## config.mk

```make
export PLATFORM = ihp-sg13g2
export DESIGN_NAME = fetch_stage_flat
export DESIGN_NICKNAME = d
export VERILOG_FILES = /design/src/rtl/fetch_stage_if.sv /design/src/rtl/fetch_stage.sv /design/src/flat_wrapper.sv
export SDC_FILE = /design/constraint.sdc
export NUM_CORES = 1
export LEC_CHECK = 0
export BUFFER_PORTS_ARGS = -buffer_cell sg13g2_buf_2
export CELL_PAD_IN_SITES_DETAIL_PLACEMENT = 1
export CELL_PAD_IN_SITES_GLOBAL_PLACEMENT = 1
export CORE_UTILIZATION = 42
export CTS_CLUSTER_SIZE = 5
export DETAILED_ROUTE_END_ITERATION = 10
export HOLD_SLACK_MARGIN = 0.03
export PLACE_DENSITY = 0.79
export SYNTH_ARGS = -nofsm -noshare
export SYNTH_HDL_FRONTEND = slang
export SYNTH_SLANG_ARGS = --single-unit
```

## constraint.sdc

```tcl
create_clock -name clk -period 1.7 [get_ports clk]
set_input_delay 0.255 -clock clk [delete_from_list [all_inputs] [get_ports clk]]
set_output_delay 0.255 -clock clk [all_outputs]
set_load 0.02 [all_outputs]
```

## src/rtl/fetch_stage_if.sv

```systemverilog
// Fetch-stage bundle: instruction-memory port, hazard controls and the IF/ID register outputs.
interface fetch_stage_if;
  logic [31:0] pc_o;
  logic [31:0] instr_i;
  logic        stall_i;
  logic        flush_i;
  logic        redirect_i;
  logic [31:0] redirect_target_i;
  logic [31:0] if_id_instr_o;
  logic [31:0] if_id_pc_o;
  logic [31:0] if_id_pc4_o;
  logic        if_id_valid_o;
  logic [31:0] fetch_count_o;

  modport master (
    output pc_o,
    input  instr_i,
    input  stall_i,
    input  flush_i,
    input  redirect_i,
    input  redirect_target_i,
    output if_id_instr_o,
    output if_id_pc_o,
    output if_id_pc4_o,
    output if_id_valid_o,
    output fetch_count_o
  );

  modport slave (
    input  pc_o,
    output instr_i,
    output stall_i,
    output flush_i,
    output redirect_i,
    output redirect_target_i,
    input  if_id_instr_o,
    input  if_id_pc_o,
    input  if_id_pc4_o,
    input  if_id_valid_o,
    input  fetch_count_o
  );
endinterface

```

## src/rtl/fetch_stage.sv

```systemverilog
// Instruction fetch: owns the PC, resolves J/JAL from the fetched word with no bubble,
// and fills the IF/ID register subject to redirect/stall/flush.
module fetch_stage #(
  parameter logic [31:0] RESET_PC = 32'h0000_0000
) (
  input  logic          clk,
  input  logic          reset,
  fetch_stage_if.master fif
);

  logic [31:0] pc_p0;
  logic [31:0] pc4_p0;
  logic [31:0] jmp_target_p0;
  logic [31:0] redirect_pc_p0;
  logic        is_jump_p0;

  logic [31:0] instr_p1;
  logic [31:0] pc_p1;
  logic [31:0] pc4_p1;
  logic        vld_p1;
  logic [31:0] count_p1;

  // Stage 0: PC register and combinational next-PC sources
  assign pc4_p0         = pc_p0 + 32'd4;
  assign is_jump_p0     = (fif.instr_i[31:27] == 5'b00001);
  assign jmp_target_p0  = {pc4_p0[31:28], fif.instr_i[25:0], 2'b00};
  assign redirect_pc_p0 = fif.redirect_target_i & 32'hFFFF_FFFC;

  always_ff @(posedge clk) begin
    if (reset) begin
      pc_p0 <= RESET_PC;
    end else if (fif.redirect_i) begin
      pc_p0 <= redirect_pc_p0;
    end else if (!fif.stall_i) begin
      pc_p0 <= is_jump_p0 ? jmp_target_p0 : pc4_p0;
    end
  end

  // Stage 1: IF/ID register; jumps enter like any other word so JAL carries its link value
  always_ff @(posedge clk) begin
    if (reset) begin
      instr_p1 <= 32'd0;
      pc_p1    <= 32'd0;
      pc4_p1   <= 32'd0;
      vld_p1   <= 1'b0;
      count_p1 <= 32'd0;
    end else if (fif.redirect_i || fif.flush_i) begin
      instr_p1 <= 32'd0;
      vld_p1   <= 1'b0;
    end else if (!fif.stall_i) begin
      instr_p1 <= fif.instr_i;
      pc_p1    <= pc_p0;
      pc4_p1   <= pc4_p0;
      vld_p1   <= 1'b1;
      count_p1 <= count_p1 + 32'd1;
    end
  end

  assign fif.pc_o          = pc_p0;
  assign fif.if_id_instr_o = instr_p1;
  assign fif.if_id_pc_o    = pc_p1;
  assign fif.if_id_pc4_o   = pc4_p1;
  assign fif.if_id_valid_o = vld_p1;
  assign fif.fetch_count_o = count_p1;

endmodule

```

## src/flat_wrapper.sv

```systemverilog
// flat-port wrapper written by rule: the top's interface ports become plain ports
module fetch_stage_flat 
#(
  parameter logic [31:0] RESET_PC = 32'h0000_0000
)
  (clk, reset, fif_pc_o, fif_instr_i, fif_stall_i, fif_flush_i, fif_redirect_i, fif_redirect_target_i, fif_if_id_instr_o, fif_if_id_pc_o, fif_if_id_pc4_o, fif_if_id_valid_o, fif_fetch_count_o);
  fetch_stage_if fif_i ();
  input  logic clk;
  input  logic reset;
  output wire logic [$bits(fif_i.pc_o)-1:0] fif_pc_o;
  input wire logic [$bits(fif_i.instr_i)-1:0] fif_instr_i;
  input wire logic [$bits(fif_i.stall_i)-1:0] fif_stall_i;
  input wire logic [$bits(fif_i.flush_i)-1:0] fif_flush_i;
  input wire logic [$bits(fif_i.redirect_i)-1:0] fif_redirect_i;
  input wire logic [$bits(fif_i.redirect_target_i)-1:0] fif_redirect_target_i;
  output wire logic [$bits(fif_i.if_id_instr_o)-1:0] fif_if_id_instr_o;
  output wire logic [$bits(fif_i.if_id_pc_o)-1:0] fif_if_id_pc_o;
  output wire logic [$bits(fif_i.if_id_pc4_o)-1:0] fif_if_id_pc4_o;
  output wire logic [$bits(fif_i.if_id_valid_o)-1:0] fif_if_id_valid_o;
  output wire logic [$bits(fif_i.fetch_count_o)-1:0] fif_fetch_count_o;
  assign fif_pc_o = fif_i.pc_o;
  assign fif_i.instr_i = fif_instr_i;
  assign fif_i.stall_i = fif_stall_i;
  assign fif_i.flush_i = fif_flush_i;
  assign fif_i.redirect_i = fif_redirect_i;
  assign fif_i.redirect_target_i = fif_redirect_target_i;
  assign fif_if_id_instr_o = fif_i.if_id_instr_o;
  assign fif_if_id_pc_o = fif_i.if_id_pc_o;
  assign fif_if_id_pc4_o = fif_i.if_id_pc4_o;
  assign fif_if_id_valid_o = fif_i.if_id_valid_o;
  assign fif_fetch_count_o = fif_i.fetch_count_o;
  fetch_stage #(.RESET_PC(RESET_PC)) u_core (.clk(clk), .reset(reset), .fif(fif_i));
endmodule
```

## Word-level counts from Yosys, hierarchy flattened

Cells that the tools add are included.
Widths: inputs -> output; s select.

- Register bits: 161

- $add $sub $neg: 2
- Eq/ne operators: 2
- Reductions and logical operators: 4
- Bitwise logic cells: 2
- Muxes and demuxes: 3

Operators by type and width:

| cell | count |
|---|---|
| $mux 32 | 2 |
| $add 32x1->32 const B | 1 |
| $add 32x3->32 const B | 1 |
| $mux 28 | 1 |
| $eq 5x1->1 const B | 1 |
| $reduce_or 2->1 | 2 |
| $ne 2x1->1 const B | 1 |
| $not 1->1 | 2 |
| $reduce_and 2->1 | 1 |
| $logic_or 1x1->1 | 1 |

## Logic depth before layout (Yosys ltp)

Gate-level depths: netlist of run 1.

- Depth after elaboration: 4
- Depth in mapped cells: 8
- Depth with buffers taken out: 5

## Worst setup path after synthesis of run 1

No wires, ideal clock.

- Path type: input to register
- Start point: input fif_stall_i
- End point: register u_core.count_p1[30], in the netlist u_core.fif.fetch_count_o[30]
- Library setup time: 0.126 ns
- Stages: 8
- Buffers on the path: 3
- Path slack: 0.347 ns
- Arrival: 1.227 ns
- Cells stage by stage: or3_1 > buf_2 > nor3_2 > nand4_1 > buf_4 > buf_16 > or3_1 > a21oi_2

- Longest elaborated chain between the ends: 2

Ends and longest elaborated chain:

| element | line | text |
|---|---|---|
| start: declaration | flat_wrapper.sv:12 | `input wire logic [$bits(fif_i.stall_i)-1:0] fif_stall_i;` |
| $not 1->1 (no line) | - |  |
| $reduce_and 2->1 (no line) | - |  |
| end signal: assignment | fetch_stage.sv:55 | `count_p1 <= count_p1 + 32'd1;` |
| end: declaration | fetch_stage.sv:21 | `logic [31:0] count_p1;` |

No other way between the ends.
A chain may end at the register's enable or synchronous reset.

## Worst setup path after layout of run 1

- Start point: register u_core.pc_p0[7], in the netlist u_core.fif.pc_o[7]
- End point: register u_core.pc_p0[30], in the netlist u_core.fif.pc_o[30]

- Longest elaborated chain between the ends: 3

Ends and longest elaborated chain:

| element | line | text |
|---|---|---|
| start: declaration | fetch_stage.sv:11 | `logic [31:0] pc_p0;` |
| start signal: assignment | fetch_stage.sv:33 | `pc_p0 <= redirect_pc_p0;` |
| start signal: assignment | fetch_stage.sv:35 | `pc_p0 <= is_jump_p0 ? jmp_target_p0 : pc4_p0;` |
| $add 32x3->32 | fetch_stage.sv:24 | `assign pc4_p0 = pc_p0 + 32'd4;` |
| $mux 32 | fetch_stage.sv:34 | `end else if (!fif.stall_i) begin` |
| $mux 32 | fetch_stage.sv:32 | `end else if (fif.redirect_i) begin` |

No other way between the ends. The select of a mux whose other input is x is not followed.

==> summary by stage, run 1 <==
Critical path
The endpoint arrival time on the critical path is 1.78 ns. The required time of the critical path is 1.91 ns. The delay of the slowest cell on the worst path is 0.28 ns. The critical path launch point type is a flop.

The highest-delay cell along the critical path is sg13g2_dfrbpq_1. The kind of cell adding the most delay to the critical path is simple AND/OR/NAND/NOR gates. The number of buffers and inverters on the critical path is 2.

For the worst flop-to-flop path, the logic depth is 7. The depth of the critical timing path with buffers and inverters included is 7. STA classifies the critical path endpoint as a flop.

The maximum fanout encountered on the critical timing path is 8. The worst register-to-register path begins at u_core.fif.pc_o[7]. The start-to-end type of the worst setup path is reg2reg. The endpoint identified for the worst register-to-register timing path is u_core.fif.pc_o[30]. Traced cell by cell, the critical path runs through nand4_1 > buf_1 > or2_1 > buf_1 > nor3_1 > nor3_1 > nor4_1. In this run the worst setup path begins at u_core.fif.pc_o[7]. The minimum setup slack among reg-to-reg paths is 0.13 ns. Following the worst setup path forward leads to its endpoint at u_core.fif.pc_o[30].

Timing
The maximum clock skew at final layout is 0.01046 ns. The period utilization is 92.29%. The relative slew slack is 85.78%. The worst path needs 1.569 ns of the cycle, external delays included. Timing would allow up to 0.6374 GHz.

Setup repair after global routing left no endpoint under its margin. Final hold analysis gives a worst-case slack of 0.05206 ns. The count of endpoints failing hold in the final timing report is 0. For the final routed database, the setup TNS stands at 0 ns.

The max-fanout violation count is 1. The slew of the pin with the lowest slew margin is 0.3565 ns. Setup slack closes at 0.1311 ns. The number of max-slew violations in the final report came to 0. The final-report setup violation count is 0.

Flow run
The max-cap violation count is 0.

Detailed routing
Wires add up to 38790 um. The detailed-routing iteration count for the pre-antenna-repair pass is 4. The amount of wire on Metal4 after detailed routing is 646 um. The overall via count from detail_route is 7420.

Using the TritonRoute via totals, the vias-per-cell ratio works out to 5.496. The detailed-route DRC error count is 0. For this block, the initial DRC count from the detailed router was 335. The wire length on Metal3 is 18200 um.

The count of nets left with antenna violations once routing finished came out at 0. The average wire per cell in the routed design is 28.73 um. After detailed routing, the wire length on Metal2 is 19940 um.

Min path
The launch instance of the worst min-delay path is fif_redirect_target_i[4]. The number of cells on the worst hold path is 3. The min-delay analysis places its worst path in the category in2reg.

Global route
The initial antenna violation count is 0. The remaining global-route overflow is 0. Global routing used 10.40% of the available tracks. The first-pass GRT wire length is 58390 um. The number of global-route vias before repair is 8089. Entering global routing, the biggest net connects 17 pins.

Synth
After synthesis, the cell types taking the most area are sg13g2_dfrbpq_1 53%, sg13g2_a21oi_1 6.3%, sg13g2_o21ai_1 5.0%. The count of warnings emitted by yosys is 1. The number of register bits inferred by synthesis is 159.

Among all flip-flop cells after synthesis, the most frequent one is sg13g2_dfrbpq_1. The cell count after synthesis is 884. The cell taking the most area after synthesis is sg13g2_dfrbpq_1.

The sequential fraction of the synthesis area is 53.25%. The average cell area after synthesis is 16.55 um2. The synthesized design devotes to its leading area cell type 53.25% of total area. The number of distinct library cells after synthesis is 35. The total standard cell area after synthesis is 14630 um2.

Power and ir drop
Power spread over the standard cell area amounts to 510.6 nW/um2. The cell leakage power is 906.4 nW. The peak supply drop is 12.74 mV.

Final layout
From synthesis to final layout, the design area changed by 33.48%. The ratio of cells with drive above 1 in the final layout is 22.44%. The number of nets in the finished design is 1420. The number of antenna diodes in the final layout is 0. After the flow finishes, the layout carries non-filler instances totaling 1350.

Clock network
The tree built by TritonCTS fans out to 159 sinks. The level count of the clock H-tree is 5. Clock latency on the worst-skew pair, taken at its later pin, is 0.38 ns. Counting the buffers created by CTS gives 49.

The cell chosen for the clock root is sg13g2_buf_8. Counting along the longest clock path gives a buffer depth of 3. The CTS tree is done. The number of gates resized after CTS was 0.

The clock transition at the register clock pins on the worst setup and hold paths after CTS is 0.03 ns.

Placed design
The final estimated routing congestion in global placement is 0.5597. The number of input and output port buffers inserted is 227. Counting tap cells, the placed design contains a total of 1298 instances. The post-placement worst setup slack is 0.1090 ns. After legalization and detailed placement, the total HPWL measured 30960 um.

Die
The die outline width is 221.6 um. The height of the die is 221.6 um. Once the floorplan was initialized, standard cells occupied 42.40% of the core. The core region is 34500 um2. The well tap count is 0. The area of the die is 49120 um2. After floorplanning, the core was divided into 49 placement rows. 230 I/O pins were placed.

Run status
The final reports fail on max-fanout violations. The run finished, with violations left.
==> worst min path at each step <==
stage                          to  slack [ns]
3_3_place_gp   u_core.fif.pc_o[1]        0.28
6_report       u_core.fif.pc_o[4]        0.05
5_1_grt        u_core.fif.pc_o[2]        0.05
2_1_floorplan  u_core.fif.pc_o[0]        0.26
3_5_place_dp   u_core.fif.pc_o[1]        0.29
4_1_cts        u_core.fif.pc_o[4]        0.03
==> cell usage in the layout, fill, tap and decap left out, drive strengths merged <==
cell	n
nor2	83
or4	3
xor2	24
a21o	16
nor2b	22
a21oi	107
o21ai	80
nor3	30
or2	3
nand3b	1
dlygate4sd3	1
a221oi	5
nand2	89
mux2	6
nand2b	7
buf	393
nor4	16
xnor2	20
nand3	21
and2	21
inv	16
or3	17
a22oi	17
tiehi	159
and4	4
dfrbpq	159
nand4	25
and3	5
==> through the flow <==
step                      power (mW)  util (%)  instance area (um2)
after detailed placement       5.948     52.16                17990
after floorplan                5.659         -                15770
after CTS                      10.00     56.58                19520
after global placement         5.935     52.16                17990
final                          9.969     56.60                19520
after global routing           10.25     56.60                19520
==> worst register-to-register path: cells and delay by family, from the launching register on <==
family,cells,stage delay [ns]
AND/OR/NAND/NOR,5,0.82
flip-flops,1,0.28
buffers and inverters,2,0.32
==> area by class of cell <==
class	instances	area (um2)
fill	2401	14970
clock inverter	1	5.443
tie	159	1154
clock buffer	49	1504
multi-input combinational	622	5997
inverter	15	81.65
sequential	159	7789
timing repair buffer	345	2994
==> routing by layer <==
layer / vias to the layer above / GRT usage, % / share of wire (%)
Metal2: 3384 / 24.63 / 51
Metal3: 90 / 17.46 / 47
Metal5: - / 0 / 0
Metal1: 3944 / - / -
Metal4: 2 / 0.1880 / 1.7
==> cell usage after synthesis (12+ instances only) <==
cell type / number
sg13g2_dfrbpq_1: 159
sg13g2_a21oi_1: 101
sg13g2_nand2_1: 89
sg13g2_nor2_1: 83
sg13g2_o21ai_1: 80
sg13g2_buf_1: 60
sg13g2_nor3_1: 29
sg13g2_nand4_1: 25
sg13g2_xor2_1: 24
sg13g2_nor2b_1: 22
sg13g2_and2_1: 21
sg13g2_buf_2: 21
sg13g2_nand3_1: 21
sg13g2_xnor2_1: 20
sg13g2_a22oi_1: 17
sg13g2_a21o_1: 16
sg13g2_inv_1: 15
sg13g2_nor4_1: 15
sg13g2_or3_1: 12
==> power by group <==
| part | total (mW) | switching [mW] | internal [mW] |
|---|---|---|---|
| logic | 0.638 | 0.406 | 0.232 |
| clock network | 4.05 | 1.26 | 2.79 |
| registers | 5.28 | 0.0700 | 5.21 |
==> state kept, by name, summed over array words and instances (netlist names) <==
name                      flops
u_core.fif.fetch_count_o     32
u_core.fif.if_id_instr_o     32
u_core.fif.if_id_pc4_o       32
u_core.fif.pc_o              32
u_core.fif.if_id_pc_o        30
u_core.fif.if_id_valid_o      1
==> repair_timing <==
item                                    4_1_cts  5_1_grt
hold buffers                                  1        0
endpoints found under the hold margin         1        0
setup buffers                                 0        1
endpoints found under the setup margin        0        6
==> kinds of logic (layout without fill, tap and decap cells) <==
group,after synthesis,in the layout,synth area share [%]
flip-flops,159,159,53.25
AND/OR/NAND/NOR,347,347,20.91
buffers and inverters,102,410,5.706
multiplexers,6,6,0.7443
XOR/XNOR,44,44,4.366
AO/OA/AOI/OAI,225,225,14.97
other,1,159,0.04962
No activity file was read; power rests on OpenSTA's default activity.
==> run 2: changes to the inputs <==
- clock period: 1.7 -> 1.6 ns (I/O delays scaled with it)
==> summary by stage, run 2 (synthesis gave the netlist of run 1 again) <==
Run status
The run finished, with violations left. The checks that failed: max-fanout violations.

Clock network
The maximum root-to-sink buffer count is 3. The clock transition at the register clock pins on the worst setup and hold paths after CTS is 0.03 ns. The level count of the clock H-tree is 5. CTS placed an instance of sg13g2_buf_8 at the clock tree root. The count of clock tree sinks is 159. Clock latency on the worst-skew pair, taken at its later pin, is 0.38 ns. The number of gates resized after cts is 0.

The clock buffer count from CTS is 49. TritonCTS built the clock tree.

Placed design
Once placement finished, the instance area stood at 18110 um2. The post-detailed-placement half-perimeter wirelength is 31420 um. At the placement stage, the worst setup path has a slack of 0.06540 ns.

In this run, placement finished with an instance count of 1315. The final estimated routing congestion in global placement is 0.5610. The number of input and output port buffers inserted is 227.

Final layout
The area of the multi-input gates is 5997 um2. The filler cells instantiated in the layout total 2361. Registers take 7789 um2. The ratio of cells with drive above 1 in the final layout is 22.32%. The number of antenna diodes in the final layout is 0. The share of the core filled with cells in the final layout is 57.06%. The most common cell after layout, fill and taps aside is sg13g2_buf_2. The number of nets in the finished design is 1441. The non-filler instance count after layout is 1371. Leaving out fill and tap cells, the most frequent cells in the layout are 241 x sg13g2_buf_2, 159 x sg13g2_dfrbpq_1, 159 x sg13g2_tiehi. Once layout is done, the placed cells without fillers occupy 19680 um2. Relative to the synthesized area, the layout overhead comes to 34.56%.

Detailed routing
The detailed-routing iteration count for the pre-antenna-repair pass is 4. The detailed-route DRC error count is 0. The routed wire length is 39320 um. The average wire per cell in the routed design is 28.68 um. The overall via count from detail_route is 7583. Dividing the detail-routed via count by the number of cells gives 5.531.

The detail route stage leaves a number of antenna-violating nets equal to 0. The iteration-0 DRC count of the detailed router is 386.

Timing
The slew of the pin with the lowest slew margin is 0.3176 ns. The count of endpoints failing hold in the final timing report came to 0. The number of max-slew violations in the final report is 0.

The max-fanout violation count is 1. The clock period could shrink to 1.496 ns. The relative slew slack is 87.33%. The final hold slack is 0.03946 ns. The total negative setup slack is 0 ns. The maximum achievable frequency is 0.6685 GHz. Setup violations remaining at the end of the flow were counted as 0.

Dividing the final minimum period by the clock period gives 93.50%. The worst setup margin is 0.1040 ns. The maximum clock skew at final layout is 0.01608 ns.

Power and ir drop
The cell leakage power is 904.7 nW. The peak supply drop is 9.331 mV. After layout, the design draws a total of 10.62 mW. Dividing total power by cell area gives a power density of 539.6 nW/um2.

Die
The well tap count is 0. The die covers 49120 um2. Measured along the y axis, the die boundary spans 221.6 um. The die is 221.6 um wide. The number of placement rows is 49. Pin placement for this block handled 230 I/O pins.

The starting density of the core is 42.40%. The floorplan core area is 34500 um2.

Global route
The initial antenna violation count is 0. The number of global-route vias before repair is 8194. Entering global routing, the biggest net connects 17 pins. For this run, the total global-route usage over all layers was measured as 10.61%. The first global-routing pass estimated 59210 um of wire. The remaining global-route overflow is 0.

Critical path
The required time of the critical path is 1.85 ns. The critical path launch point type is a flop. The maximum fanout encountered on the critical timing path is 7. At the worst endpoint, the arrival time is 1.74 ns.

Counting cells, the worst reg-to-reg path comes to 6. The critical path is of the reg2reg type. The worst setup path is captured at a flop.

Flow run
The max-cap violation count is 0.

Min path
Along the worst hold path, the cell count comes to 3. The class of the most critical hold timing path is in2reg.
[run 2: cell count changes in the layout (fill, tap and decap cells not counted), sizes merged]
| cell | previous run | this run |
|---|---|---|
| buf | 393 | 413 |
| dlygate4sd3 | 1 | 2 |
[run 2: timing repair]
item,4_1_cts,5_1_grt
endpoints found under the hold margin,2,0
setup endpoints to repair,0,2
hold buffers,2,0
setup buffers,0,4
[run 2: layout make-up]
class	instances	share of cell area, %
Tie cell	159	5.863
Timing Repair Buffer	366	16.01
Clock inverter	1	0.02765
Multi-Input combinational cell	622	30.47
Clock buffer	49	7.642
Inverter	15	0.4148
Sequential cell	159	39.57
[run 2: worst paths after layout]
kind | slack [ns] | to | start
hold / removal | 0.04 | u_core.fif.pc_o[2] | fif_redirect_target_i[2]
setup / recovery | 0.10 | u_core.fif.if_id_pc4_o[23] | u_core.fif.pc_o[6]
hold reg to reg | 0.29 | u_core.fif.pc_o[0] | u_core.fif.pc_o[0]
setup reg to reg | 0.10 | u_core.fif.if_id_pc4_o[23] | u_core.fif.pc_o[6]
[run 2: per-layer routing]
| layer | vias up | wire length [um] | track usage, % |
|---|---|---|---|
| Metal1 | 3993 | - | - |
| Metal4 | 4 | 952 | 0.1253 |
| Metal3 | 139 | 18290 | 17.71 |
| Metal5 | - | 49 | 0 |
| Metal2 | 3447 | 20030 | 25.31 |
[run 2: where the power goes]
| part | switching (mW) | internal (mW) |
|---|---|---|
| registers | 0.0612 | 5.53 |
| clock network | 1.37 | 2.97 |
| logic | 0.445 | 0.253 |
| total | 1.87 | 8.75 |
[run 2: worst max-delay path: stages, from the launching register on]
cell             delay (ns)
sg13g2_dfrbpq_1        0.25
sg13g2_nand4_1         0.18
sg13g2_buf_2           0.17
sg13g2_or4_1           0.30
sg13g2_nor3_1          0.14
sg13g2_xnor2_1         0.23
sg13g2_a21oi_1         0.11
==> run 3: changes to the inputs <==
==> constraint.sdc (replaced) <==
create_clock -name clk -period 1.6 [get_ports clk]
set_input_delay 0.08 -clock clk [delete_from_list [all_inputs] [get_ports clk]]
set_output_delay 0.08 -clock clk [all_outputs]
set_load 0.02 [all_outputs]
==> summary by stage, run 3 (synthesis gave the netlist of run 1 again) <==
Critical path
The endpoint arrival time on the critical path is 1.77 ns. The worst setup path is captured at a flop. The worst setup path is launched from a flop. The signal on the critical path passes through nand4_1 > buf_2 > nor4_2 > nand4_1 > xor2_1 > o21ai_1. Together, buffers and inverters on the worst path number 1. For this design, the slowest cell found on the critical path is sg13g2_nor4_2. Among the stages of the critical path, the cell type that occurs most often is sg13g2_nand4_1.

The kind of cell adding the most delay to the critical path is simple AND/OR/NAND/NOR gates. The start-to-end type of the worst setup path is reg2reg. The required time of the critical path is 1.83 ns.

The maximum fanout encountered on the critical timing path is 7. The delay of the slowest cell on the worst path is 0.32 ns.

Placed design
The post-detailed-placement half-perimeter wirelength is 31270 um. Including well taps, the total number of placed cells is 1309. The final estimated routing congestion in global placement is 0.5746. Timing analysis after detailed placement gives a worst setup slack of 0.1135 ns. The count of buffers added on input and output ports is 227.

Final layout
The ratio of cells with drive above 1 in the final layout is 21.58%. The number of nets in the finished design is 1497. The area added between synthesis and finish is 41.17%.

For this run, the share of the core covered by cells in the final layout is 59.86%. The number of antenna diodes in the final layout is 0. The most common cell after layout, fill and taps aside is sg13g2_buf_2. The non-filler instance count after layout is 1427. Leaving out fill and tap cells, the most frequent cells in the layout are 243 x sg13g2_buf_2, 159 x sg13g2_dfrbpq_1, 159 x sg13g2_tiehi.

Detailed routing
The detail route stage leaves a number of antenna-violating nets equal to 0. Summed over all layers, the routed wires come to 42870 um. For this block, the via count after detailed routing is 8079.

The detailed-routing iteration count for the pre-antenna-repair pass is 5. The detailed-route DRC error count is 0. The mean number of vias per cell is 5.662. The iteration-0 DRC count of the detailed router is 538. The average wire per cell in the routed design is 30.04 um.

Clock network
The clock latency reported for the late side of the worst-skew pair is 0.37 ns. The count of clock tree sinks is 159. The root buffer cell chosen for the clock tree is sg13g2_buf_8. The H-tree was split into 5 levels. The maximum root-to-sink buffer count is 3. The clock buffer count from CTS is 49. After clock tree synthesis, the clock-pin slew on the worst setup and hold paths is 0.03 ns. The CTS tree is done.

Timing
The period utilization is 96.06%. Setup slack closes at 0.06309 ns. The max-fanout violation count came to 1.

The final-report setup violation count is 0. The number of max-slew violations in the final report is 0. The slew of the pin with the lowest slew margin is 0.3364 ns. The total negative setup slack is 0 ns. Across all hold checks on the routed design, the worst slack comes to 0.06385 ns. Derived from the worst setup path, the maximum achievable clock frequency is 0.6507 GHz. The smallest clock period supported by the final layout is computed as 1.537 ns. The count of endpoints failing hold in the final timing report is 0. The relative slew slack is 86.58%.

The clock arrives with 0.004915 ns of skew.

Global route
The largest net degree at the start of global routing is 17. The initial antenna violation count came to 0. The number of global-route vias before repair is 8634. The total track usage is 11.51%.

After global routing the overflow that remains totals 0. The first-pass GRT wire length is 64120 um.

Die
The number of placement rows is 49. The die outline width is 221.6 um. The number of top-level pins is 230. The floorplan step defined a die boundary enclosing 49120 um2. The flow inserted 0 tap cells. The floorplan step set the die height to 221.6 um. The starting density of the core is 42.40%. The floorplan core area is 34500 um2.

Power and ir drop
In this run the static leakage power is 856.9 nW. The power density normalized to cell area is 520.5 nW/um2. Across the VDD grid, the largest voltage drop is 9.942 mV.

Flow run
Across the run, the number of max-cap violations was 0.

Min path
The class of the most critical hold timing path is in2reg.

Run status
The flow ran to the end, but the final reports show violations. The checks that failed: max-fanout violations.
## run 3: layout make-up
cell class | count | area (um2)
fill | 2294 | 13850
sequential | 159 | 7789
multi-input combinational | 622 | 6015
timing repair buffer | 422 | 4101
clock buffer | 49 | 1504
tie | 159 | 1154
inverter | 15 | 81.65
clock inverter | 1 | 5.443
## run 3: worst paths after layout
kind | startpoint | end | slack [ns] | cells past startpoint
worst min-delay path | reset | u_core.fif.if_id_pc4_o[0] | 0.06 | 3
worst max register to register | u_core.fif.pc_o[6] | u_core.fif.pc_o[21] | 0.06 | 6
worst max-delay path | u_core.fif.pc_o[6] | u_core.fif.pc_o[21] | 0.06 | 6
worst min register to register | u_core.fif.pc_o[0] | u_core.fif.pc_o[0] | 0.29 | 1
## run 3: per-layer routing
metal   up-vias  wire length [um]  share of wire (%)  track usage, %
Metal1     4105                 -                  -               -
Metal2     3803             22850                 53           28.92
Metal3      166             19080                 45           18.12
Metal4        5               908                2.1         0.05372
Metal5        -                31              0.072               0
## run 3: power by group
group          switching [mW]  internal, mW  total, mW
clock network            1.37          2.97       4.34
registers              0.0630          5.53       5.59
logic                   0.484         0.330      0.814
## run 3: stage by stage
step                      total power, mW  area, um2
after floorplan                     6.012      15770
after global placement              6.301      18030
after detailed placement            6.317      18030
after CTS                           10.74      20600
after global routing                11.06      20650
final                               10.75      20650
## run 3: tightest hold or removal path, delay by kind of cell
| kind | cells | cell delay, ns |
|---|---|---|
| AOI/OAI and AO/OA | 1 | 0.06 |
| buffers and inverters | 2 | 0.26 |
## run 3: timing repair
| item | in CTS | in global routing |
|---|---|---|
| hold endpoints to repair | 63 | 0 |
| setup buffers | 0 | 3 |
| resized for setup | 0 | 8 |
| endpoints found under the setup margin | 0 | 6 |
| hold buffers | 65 | 0 |
